--- config.mk ---
export PLATFORM = asap7
export DESIGN_NAME = id_stage
export DESIGN_NICKNAME = d
export VERILOG_FILES = /design/src/rtl/id_pkg.sv /design/src/rtl/id_cond_eval.sv /design/src/rtl/id_stage.sv
export SDC_FILE = /design/constraint.sdc
export NUM_CORES = 1
export LEC_CHECK = 0
export ABC_AREA = 1
export BUFFER_PORTS_ARGS = -buffer_cell BUFx2_ASAP7_75t_R
export CAP_MARGIN = 20
export CORE_AREA = 2 2 25.3 25.5
export CORNER = BC
export CTS_BUF_LIST = BUFx16f_ASAP7_75t_R
export CTS_CLUSTER_SIZE = 20
export DETAILED_ROUTE_END_ITERATION = 10
export DIE_AREA = 0 0 27.3 27.5
export HOLD_SLACK_MARGIN = 15.0
export PLACE_DENSITY = 0.62
export SLEW_MARGIN = 20
export SYNTH_ARGS = -nofsm -noshare
export SYNTH_HDL_FRONTEND = slang
export SYNTH_SLANG_ARGS = --single-unit
--- constraint.sdc ---
# times in ps, capacitances in fF
create_clock -name clk -period 235 [get_ports clk]
set_clock_uncertainty 20 [all_clocks]
set_input_delay 0 -clock clk [delete_from_list [all_inputs] [get_ports clk]]
set_output_delay 0 -clock clk [all_outputs]
set_load 1 [all_outputs]
--- src/rtl/id_pkg.sv ---
// rtl/id_pkg.sv - shared decode constants, bundle type and field helpers for id_stage
package id_pkg;

    localparam int DATA_W = 32;

    // Field positions within the 32-bit instruction word
    localparam int OPC_LSB  = 25;
    localparam int RD_LSB   = 22;
    localparam int RS1_LSB  = 19;
    localparam int RS2_LSB  = 16;
    localparam int COND_LSB = 21;

    // Opcodes
    localparam logic [6:0] OP_B     = 7'b1100000;
    localparam logic [6:0] OP_BCOND = 7'b1100001;
    localparam logic [6:0] OP_BR    = 7'b1100010;
    localparam logic [6:0] OP_LOAD  = 7'b1000000;
    localparam logic [6:0] OP_STORE = 7'b1000010;

    // Condition codes for OP_BCOND; anything else means always
    localparam logic [3:0] COND_EQ = 4'd0;
    localparam logic [3:0] COND_NE = 4'd1;
    localparam logic [3:0] COND_LT = 4'd2;
    localparam logic [3:0] COND_GE = 4'd3;

    // NZCV flag bit positions
    localparam int FLAG_N = 3;
    localparam int FLAG_Z = 2;
    localparam int FLAG_V = 0;

    typedef enum logic {
        ST_RUN = 1'b0,
        ST_HAZ = 1'b1
    } haz_state_t;

    typedef struct packed {
        logic [6:0]        opcode;
        logic [2:0]        rd;
        logic [DATA_W-1:0] op_a;
        logic [DATA_W-1:0] op_b;
        logic              reg_we;
        logic              mem_rd;
        logic              mem_wr;
    } bundle_t;

    function automatic logic is_alu(input logic [6:0] opc);
        return opc[6:5] == 2'b00;
    endfunction

    // Source registers that actually feed the instruction; only these can
    // create a load-use dependency.
    function automatic logic reads_rs1(input logic [6:0] opc);
        return is_alu(opc) || opc == OP_LOAD || opc == OP_STORE || opc == OP_BR;
    endfunction

    // Opcode bit 0 selects the immediate as operand B, so rs2 is unused then.
    function automatic logic reads_rs2(input logic [6:0] opc);
        return (is_alu(opc) && !opc[0]) || opc == OP_STORE;
    endfunction

endpackage

--- src/rtl/id_cond_eval.sv ---
// rtl/id_cond_eval.sv - combinational branch condition evaluation against NZCV flags
module id_cond_eval
    import id_pkg::*;
(
    input  logic [3:0] cond,
    input  logic [3:0] flags,
    output logic       taken
);

    // Carry does not participate in any supported condition
    logic unused_carry;
    assign unused_carry = flags[1];

    // Select the flag test named by the condition code
    always_comb begin
        taken = 1'b1;
        case (cond)
            COND_EQ: taken = flags[FLAG_Z];
            COND_NE: taken = !flags[FLAG_Z];
            COND_LT: taken = flags[FLAG_N] ^ flags[FLAG_V];
            COND_GE: taken = !(flags[FLAG_N] ^ flags[FLAG_V]);
            default: taken = 1'b1;
        endcase
    end

endmodule

--- src/rtl/id_stage.sv ---
// rtl/id_stage.sv - instruction decode stage with forwarding, branch resolve and load-use stall
module id_stage
    import id_pkg::*;
#(
    parameter int FLUSH_DEPTH = 1,
    parameter int XLEN        = 32
) (
    input  logic            clk,
    input  logic            reset,
    input  logic [31:0]     instr_in,
    input  logic [XLEN-1:0] pc_in,
    output logic [2:0]      rs1_addr,
    output logic [2:0]      rs2_addr,
    input  logic [XLEN-1:0] rs1_data,
    input  logic [XLEN-1:0] rs2_data,
    input  logic            write_enable,
    input  logic [2:0]      write_addr,
    input  logic [XLEN-1:0] write_value,
    input  logic [3:0]      flags_in,
    input  logic            ex_stall,
    output logic            stall_if,
    output logic            br_taken,
    output logic [XLEN-1:0] br_target,
    output logic            ex_valid,
    output logic [6:0]      ex_opcode,
    output logic [2:0]      ex_rd,
    output logic [XLEN-1:0] ex_op_a,
    output logic [XLEN-1:0] ex_op_b,
    output logic            ex_reg_we,
    output logic            ex_mem_rd,
    output logic            ex_mem_wr
);

    localparam logic [7:0] FLUSH_LOAD = 8'(FLUSH_DEPTH);

    haz_state_t      state;
    haz_state_t      state_next;
    logic [7:0]      flush_cnt;
    bundle_t         dec;
    bundle_t         ex_q;

    logic [6:0]      opcode;
    logic [3:0]      cond;
    logic [XLEN-1:0] imm_ext;
    logic [XLEN-1:0] fwd_a;
    logic [XLEN-1:0] fwd_b;
    logic            is_nop;
    logic            flushing;
    logic            load_use;
    logic            cond_taken;
    logic            issue_bubble;
    logic            take_branch;

    assign opcode   = instr_in[OPC_LSB +: 7];
    assign cond     = instr_in[COND_LSB +: 4];
    assign rs1_addr = instr_in[RS1_LSB +: 3];
    assign rs2_addr = instr_in[RS2_LSB +: 3];
    assign imm_ext  = {{(XLEN-16){instr_in[15]}}, instr_in[15:0]};
    assign is_nop   = (instr_in == 32'h0);
    assign flushing = (flush_cnt != 8'd0);

    // Same-cycle write-back wins over the stale register-file read
    assign fwd_a = (write_enable && write_addr == rs1_addr) ? write_value : rs1_data;
    assign fwd_b = (write_enable && write_addr == rs2_addr) ? write_value : rs2_data;

    // The bundle now in execute is a load whose result this instruction needs
    assign load_use = ex_valid && ex_q.mem_rd && !is_nop &&
                      ((reads_rs1(opcode) && ex_q.rd == rs1_addr) ||
                       (reads_rs2(opcode) && ex_q.rd == rs2_addr));

    id_cond_eval u_cond_eval (
        .cond  (cond),
        .flags (flags_in),
        .taken (cond_taken)
    );

    // Decode the current instruction into the bundle it would issue
    always_comb begin
        dec        = '0;
        dec.opcode = opcode;
        dec.rd     = instr_in[RD_LSB +: 3];
        dec.op_a   = fwd_a;
        dec.op_b   = instr_in[OPC_LSB] ? imm_ext : fwd_b;
        dec.reg_we = is_alu(opcode) || opcode == OP_LOAD;
        dec.mem_rd = (opcode == OP_LOAD);
        dec.mem_wr = (opcode == OP_STORE);
    end

    // Hazard FSM next state and issue control, in priority order
    always_comb begin
        state_next   = state;
        issue_bubble = 1'b0;
        take_branch  = 1'b0;
        stall_if     = 1'b0;
        if (ex_stall) begin
            stall_if = 1'b1;
        end else if (flushing) begin
            issue_bubble = 1'b1;
        end else if (state == ST_RUN && load_use) begin
            issue_bubble = 1'b1;
            stall_if     = 1'b1;
            state_next   = ST_HAZ;
        end else begin
            state_next   = ST_RUN;
            issue_bubble = is_nop;
            take_branch  = !is_nop && opcode == OP_BCOND && cond_taken;
        end
    end

    // Hazard state and post-branch flush counter
    always_ff @(posedge clk) begin
        if (reset) begin
            state     <= ST_RUN;
            flush_cnt <= 8'd0;
        end else begin
            state <= state_next;
            if (!ex_stall) begin
                if (take_branch) begin
                    flush_cnt <= FLUSH_LOAD;
                end else if (flushing) begin
                    flush_cnt <= flush_cnt - 8'd1;
                end
            end
        end
    end

    // Registered decode bundle and one-shot redirect
    always_ff @(posedge clk) begin
        if (reset) begin
            ex_valid  <= 1'b0;
            ex_q      <= '0;
            br_taken  <= 1'b0;
            br_target <= '0;
        end else if (ex_stall) begin
            br_taken <= 1'b0;
        end else begin
            ex_valid <= !issue_bubble;
            ex_q     <= issue_bubble ? bundle_t'('0) : dec;
            br_taken <= take_branch;
            if (take_branch) begin
                br_target <= pc_in + (imm_ext << 2);
            end
        end
    end

    assign ex_opcode = ex_q.opcode;
    assign ex_rd     = ex_q.rd;
    assign ex_op_a   = ex_q.op_a;
    assign ex_op_b   = ex_q.op_b;
    assign ex_reg_we = ex_q.reg_we;
    assign ex_mem_rd = ex_q.mem_rd;
    assign ex_mem_wr = ex_q.mem_wr;

endmodule

After elaboration in Yosys (flattened, before gate mapping)
Index checks and enable logic that the tools add are counted.
{"block": "op_classes", "n_mul": 0, "n_shift": 0, "magnitude_cmp": 0, "add_sub_neg": 2, "n_bitwise": 4, "n_div": 0, "n_eq_ne": 11, "n_mux": 16, "n_reduce_logical": 30}
{"cell": "2-to-1 mux 32 bit", "count": 3}
{"cell": "2-to-1 mux 77 bit", "count": 1}
{"cell": "adder 32 bit", "count": 1}
{"cell": "logical NOT 32 bit", "count": 1}
{"cell": "equality test 7 bit, second input constant", "count": 4}
{"cell": "2-to-1 mux 8 bit", "count": 2}
{"cell": "equality test 3 bit", "count": 4}
{"cell": "logical AND 1 bit", "count": 11}
{"cell": "2-to-1 mux 1 bit", "count": 9}
{"cell": "equality test 4 x 2 -> 1 bit, second input constant", "count": 2}
{"cell": "nonzero test 8 bit", "count": 1}
{"cell": "subtractor 8 x 1 -> 8 bit, second input constant", "count": 1}
{"cell": "AND reduction 2 bit", "count": 3}
{"cell": "logical NOT 1 bit", "count": 5}
{"cell": "logical OR 1 bit", "count": 5}
{"cell": "equality test 4 x 1 -> 1 bit, second input constant", "count": 1}
{"cell": "logical NOT 4 bit", "count": 1}
{"cell": "case mux 1 bit (4 select lines)", "count": 1}
{"cell": "NOT 1 bit", "count": 3}
{"cell": "logical NOT 2 bit", "count": 1}
{"cell": "nonzero test 2 bit", "count": 1}
{"cell": "OR reduction 2 bit", "count": 1}
{"cell": "bitwise XOR 1 bit", "count": 1}
{"block": "word_totals", "memories": 0, "out_inout_bits": 118, "latchBits": 0, "register_bits": 120, "elab_cells": 75, "mem_bits_rw": 0, "rom_bits": 0, "input_bits": 171}

Longest topological paths before layout
{"block": "logic_depth", "ltp_word": 13, "depth_mapped": 12, "depth_no_buf": 12}

Cells and area by module
From an unflattened synthesis, not the netlist that was laid out.
{"block": "hier_totals", "cells_unflattened": 1409, "hier_area_um2": 156.210}
{"mod": "id_stage", "n_inst": 1, "seq_area_each_um2": 34.992, "cells_each": 1396, "area_each_um2": 154.927}
{"mod": "id_cond_eval", "n_inst": 1, "seq_area_each_um2": 0.000, "cells_each": 13, "area_each_um2": 1.283}

Worst setup path before layout
OpenSTA, ideal clock, no wires.
{"block": "synth_timing", "path_type": "reg2reg", "startpoint": "reg flush_cnt[0]", "endpoint": "reg br_target[18]", "setup_slack_ps": -25.5, "required_time_ps": 199.6, "setup_time_ps": 15.4, "path_stages_with_launch": 11, "synth_period_minus_slack_ps": 260.5, "arrival_time_ps": 225.1, "path_cell_list": "DFFHQNx1 NAND2x2 NOR3x1 NAND3x2 NOR3x2 NAND3x2 INVx2 AOI21x1 BUFx3 NAND2x1 OAI21x1"}
{"block": "synth_via", "elab_chain_len": 4}
{"item": "start: declaration", "line": "id_stage.sv:38", "rtl": "logic [7:0] flush_cnt;"}
{"item": "start signal: assignment", "line": "id_stage.sv:121", "rtl": "flush_cnt <= flush_cnt - 8'd1;"}
{"item": "nonzero test 8 bit", "line": "id_stage.sv:60", "rtl": "assign flushing = (flush_cnt != 8'd0);"}
{"item": "2-to-1 mux 1 bit", "line": "id_stage.sv:97", "rtl": "end else if (flushing) begin"}
{"item": "2-to-1 mux 1 bit", "line": "id_stage.sv:95", "rtl": "if (ex_stall) begin"}
{"item": "AND reduction 2 bit (no line)"}
{"item": "end signal: assignment", "line": "id_stage.sv:141", "rtl": "br_target <= pc_in + (imm_ext << 2);"}
{"item": "end: declaration", "line": "id_stage.sv:23", "rtl": "output logic [XLEN-1:0] br_target,"}
No other way between the ends.
A chain may end at the register's enable or synchronous reset.

Worst setup path after layout
{"block": "layout_timing", "startpoint": "reg ex_q (netlist bit ex_rd[2])", "endpoint": "reg ex_q (netlist bit ex_op_a[20])"}
{"block": "layout_via", "elab_chain_len": 9}
{"item": "start: declaration", "line": "id_stage.sv:40", "rtl": "bundle_t ex_q;"}
{"item": "start signal: assignment", "line": "id_stage.sv:138", "rtl": "ex_q <= issue_bubble ? bundle_t'('0) : dec;"}
{"item": "equality test 3 bit, on equally long branches", "line": "id_stage.sv:68, id_stage.sv:69"}
{"item": "logical AND 1 bit, on equally long branches", "line": "id_stage.sv:68, id_stage.sv:69"}
{"item": "logical OR 1 bit *", "line": "id_stage.sv:68", "rtl": "((reads_rs1(opcode) && ex_q.rd == rs1_addr) ||"}
{"item": "logical AND 1 bit *", "line": "id_stage.sv:67", "rtl": "assign load_use = ex_valid && ex_q.mem_rd && !is_nop &&"}
{"item": "logical AND 1 bit *", "line": "id_stage.sv:99", "rtl": "end else if (state == ST_RUN && load_use) begin"}
{"item": "2-to-1 mux 1 bit *", "line": "id_stage.sv:99"}
{"item": "2-to-1 mux 1 bit *", "line": "id_stage.sv:97"}
{"item": "2-to-1 mux 1 bit *", "line": "id_stage.sv:95"}
{"item": "2-to-1 mux 77 bit *", "line": "id_stage.sv:138"}
Every way passes the cells marked *; elsewhere a longest branch is shown, timed or not.

==> metrics list <==
- Result of the run: complete, but fails checks
- Violations in the final reports: setup timing
* Placer congestion estimate: 0.584
- After routing the design area is 250 um2.
* Synth top area cells: DFFHQNx1, NAND2x1, AOI21x1, OAI21x1, NOR2x1
- Most used standard cells in the synthesized netlist: NAND2x1, INVx1, AOI21x1, NOR2x1, OAI21x1
- Routed wire per std cell: 2.27 um
- # nets final: 2,651
- TritonCTS Buffers: 17
- Terminus of the critical flop-to-flop path: ex_op_a[20]
- In this run the deepest clock path goes through 2 buffers.
- Count of cells along the worst hold path: 2
* Peak supply drop: 8.06 mV
* Hold worst-path end: rs1_addr[2]
* Port Buf Inserts: 287
* Number of vias in the routed layout: 16,700
- The worst pin sits at a relative slew slack of 0.514.
- After legalization and detailed placement, the total HPWL measured 3890 um.
- Areal power density over the cells: 18,400 nW/um2
- Max Freq: 4060 MHz
* Via count of the first global-routing pass: 13,500
* Final min period: 246 ps
- Clock Latency Late Sink: 47 ps
- Using the TritonRoute via totals, the vias-per-cell ratio works out to 6.29.
* Die outline area: 751 um2
- For this run, the share of the core covered by cells in the final layout is 0.465.
- Number of synthesized register bits: 120
- The initial utilization of the core area, before any placement, comes to 0.288.
- Placeable core region: 539 um2
- Among all cell types in the netlist, the one instantiated most often is NAND2x1.
- Number of diodes added for antenna fixing: 0
- Global-route wire length before repair: 7380 um
- Clock H-tree levels: 4
* Hold wc startpoint: instr_in[21]
- First-pass detailed-route iteration total: 6
- STA puts the critical path data required time at 257 ps.
- Layout Area Growth over Synthesis: 61.5%
- Setup slack of the most critical reg-to-reg path: -11 ps
* Mapped cell area: 155 um2
* Total wirelength of the detailed-routed design: 6050 um
* Final total power: 4.61 mW
- Synthesis produced a netlist whose cell count is 1,388.
- Area taken by flip-flops and latches: 35.0 um2
- TritonCTS clock tree: done
- The worst register-to-register path has a depth of 11.
* DRC: 0
- Synth cell types: 30
- Standard-cell rows: 86
- Share of the synthesized area in the top cell type: 0.226
- In the global route stage, overall resource usage came out at 0.0790.
- Count of warnings emitted by yosys: 1
- Synthesis produced a netlist with a net count of 1,560.
- Entering global routing, the biggest net connects 47 pins.
- CTS placed an instance of BUFx16f at the clock tree root.
- After detailed placement, the total cell area comes to 183 um2.
- Kind of critical path: reg2reg
- Clock-pin slew reported for the worst setup and hold paths after clock tree synthesis: 9 ps
- Along the worst path, the maximum fanout reaches 6.
* Total overflow reported by the global router: 0
* Mean Syn Cell Area: 0.112 um2
- The detail route stage leaves a number of antenna-violating nets equal to 0.
- Slew at the pin with the worst max-slew slack: 156 ps
* Startpoint of the lowest-slack register-to-register path: ex_rd[2]
- Final slew viol count: 0
- DFFHQNx1 takes more of the synthesized area than any other cell.
* Pre-CTS setup slack: -3.85 ps
- Of the cells placed in the final design, the portion with a size suffix greater than 1 is 0.539.
- Reported leakage power: 161 nW
- The most used flip-flop cell after synthesis is DFFHQNx1.
- Setup repair after global routing could not meet its margin everywhere.
- Minimum setup slack in the final design: -11.2 ps
- Critical path endpoint category: flop
- The tool flagged a number of max-cap violations equal to 0.
- Counting every sink on the clock net gives 120.
* Type of element launching the critical path: flop
- Share of flip-flops with an asynchronous set or reset after synthesis: 0
* I/O pin count: 289
* Number of hold-slack violations in the final timing report: 0
- Fin crit share: 1.05
- Area of combinational cells with multiple inputs: 105 um2
- The first routing iteration left 304 violations.
* Die span in y: 27.5 um
- For the worst setup path, the data arrival time is 268 ps.
* Sequential fraction of the synthesis area: 0.226
* Number of inserted filler cells in the final layout: 2,401
- The worst hold path belongs to the class in2out.
- Final setup viols: 21
* Width of the die: 27.3 um
cells in the final DEF (no fill, tap or decap):
cell type and instances:
BUFx2 1036, NOR2x1 153, BUFx4f 1, NAND2x1 266
AOI21x1 163, XOR2x2 53, INVx6 1, DFFHQNx1 120
INVx3 4, INVx2 6, NOR3x2 3, NOR3x1 8
BUFx16f 20, OA21x2 24, NOR2x2 7, INVx1 225
BUFx3 76, FAx1 1, NAND3x1 25, AND4x2 1
OAI21x1 135, AOI22x1 5, AND2x2 12, AO21x1 43
OR2x2 3, XNOR2x2 32, BUFx6f 29, NAND3x2 2
NAND2x2 24, BUFx12f 5, INVx5 3, AND3x1 5
per-layer routing:
metal | wire (um) | global-route usage | vias up
M3 | 2920 | 0.150 | 1254
M5 | 275 | 0.0281 | 8
M1 | - | - | 6466
M7 | 3 | 0 | -
M2 | 2050 | 0.170 | 8798
M6 | 0 | 0 | 4
M4 | 801 | 0.0397 | 212
worst max-delay path, cell delays in order (launching register included):
cell      delay [ps]
DFFHQNx1          44
XOR2x2            29
NAND3x1           10
AOI21x1           11
NOR2x1            12
OAI21x1           18
NOR2x2            20
BUFx6f            20
BUFx12f           14
BUFx12f           13
NAND2x1           13
AOI21x1            8
per-stage QoR:
step	TNS, ps	hold slack [ps]	instances
2_1_floorplan	-996	-17.0	1388
3_3_place_gp	-48.1	-4.26	1857
3_5_place_dp	-89.1	-3.64	1857
4_1_cts	-83.1	-40.0	2270
5_1_grt	-268	16.3	2663
6_report	-74.2	15.6	2663
where the power goes:
part	switching [mW]	internal (mW)
registers	0.0546	0.995
clock network	0.424	0.797
logic	1.23	1.11
total	1.70	2.91
worst max-delay path by stage:
stage / from / endpoint / slack, ps
6_report: ex_rd[2] / ex_op_a[20] / -11
4_1_cts: ex_rd[0] / flush_cnt[3] / -7
5_1_grt: flush_cnt[0] / ex_op_a[20] / -16
3_3_place_gp: ex_rd[1] / br_target[10] / -3
2_1_floorplan: flush_cnt[0] / br_target[18] / -18
3_5_place_dp: ex_rd[1] / br_target[5] / -4
flip-flops by register name, summed over array words and instances (netlist names):
| name | flops |
|---|---|
| ex_op_b | 32 |
| br_taken | 1 |
| ex_op_a | 32 |
| br_target | 32 |
| ex_mem_wr | 1 |
| ex_reg_we | 1 |
| state | 1 |
| ex_mem_rd | 1 |
| ex_rd | 3 |
| ex_opcode | 7 |
| ex_valid | 1 |
| flush_cnt | 8 |
kinds of logic (layout without fill, tap and decap cells):
logic type / after synthesis / in the layout / share of synthesized area
AO/OA/AOI/OAI: 369 / 370 / 0.268
buffers and inverters: 304 / 1406 / 0.105
adder cells (fa/ha/maj): 1 / 1 / 0.00132
flip-flops: 120 / 120 / 0.226
XOR/XNOR: 85 / 85 / 0.0879
AND/OR/NAND/NOR: 509 / 509 / 0.311
area by class of cell:
| class | count | area share |
|---|---|---|
| clock buffers | 20 | 0.0256 |
| well taps | 172 | 0.0200 |
| multi-input cells | 965 | 0.420 |
| inverters | 228 | 0.0403 |
| clock inverters | 11 | 0.00320 |
| repair buffers | 1147 | 0.351 |
| flip-flops and latches | 120 | 0.140 |
repair_timing:
item | 4_1_cts | 5_1_grt
pin swaps | 9 | 21
setup buffers | 2 | 16
gates resized for setup | 6 | 50
hold buffers | 380 | 371
cloned | 0 | 7
endpoints found under the setup margin | 13 | 98
hold endpoints to repair | 125 | 108
No activity file was read; power rests on OpenSTA's default activity.
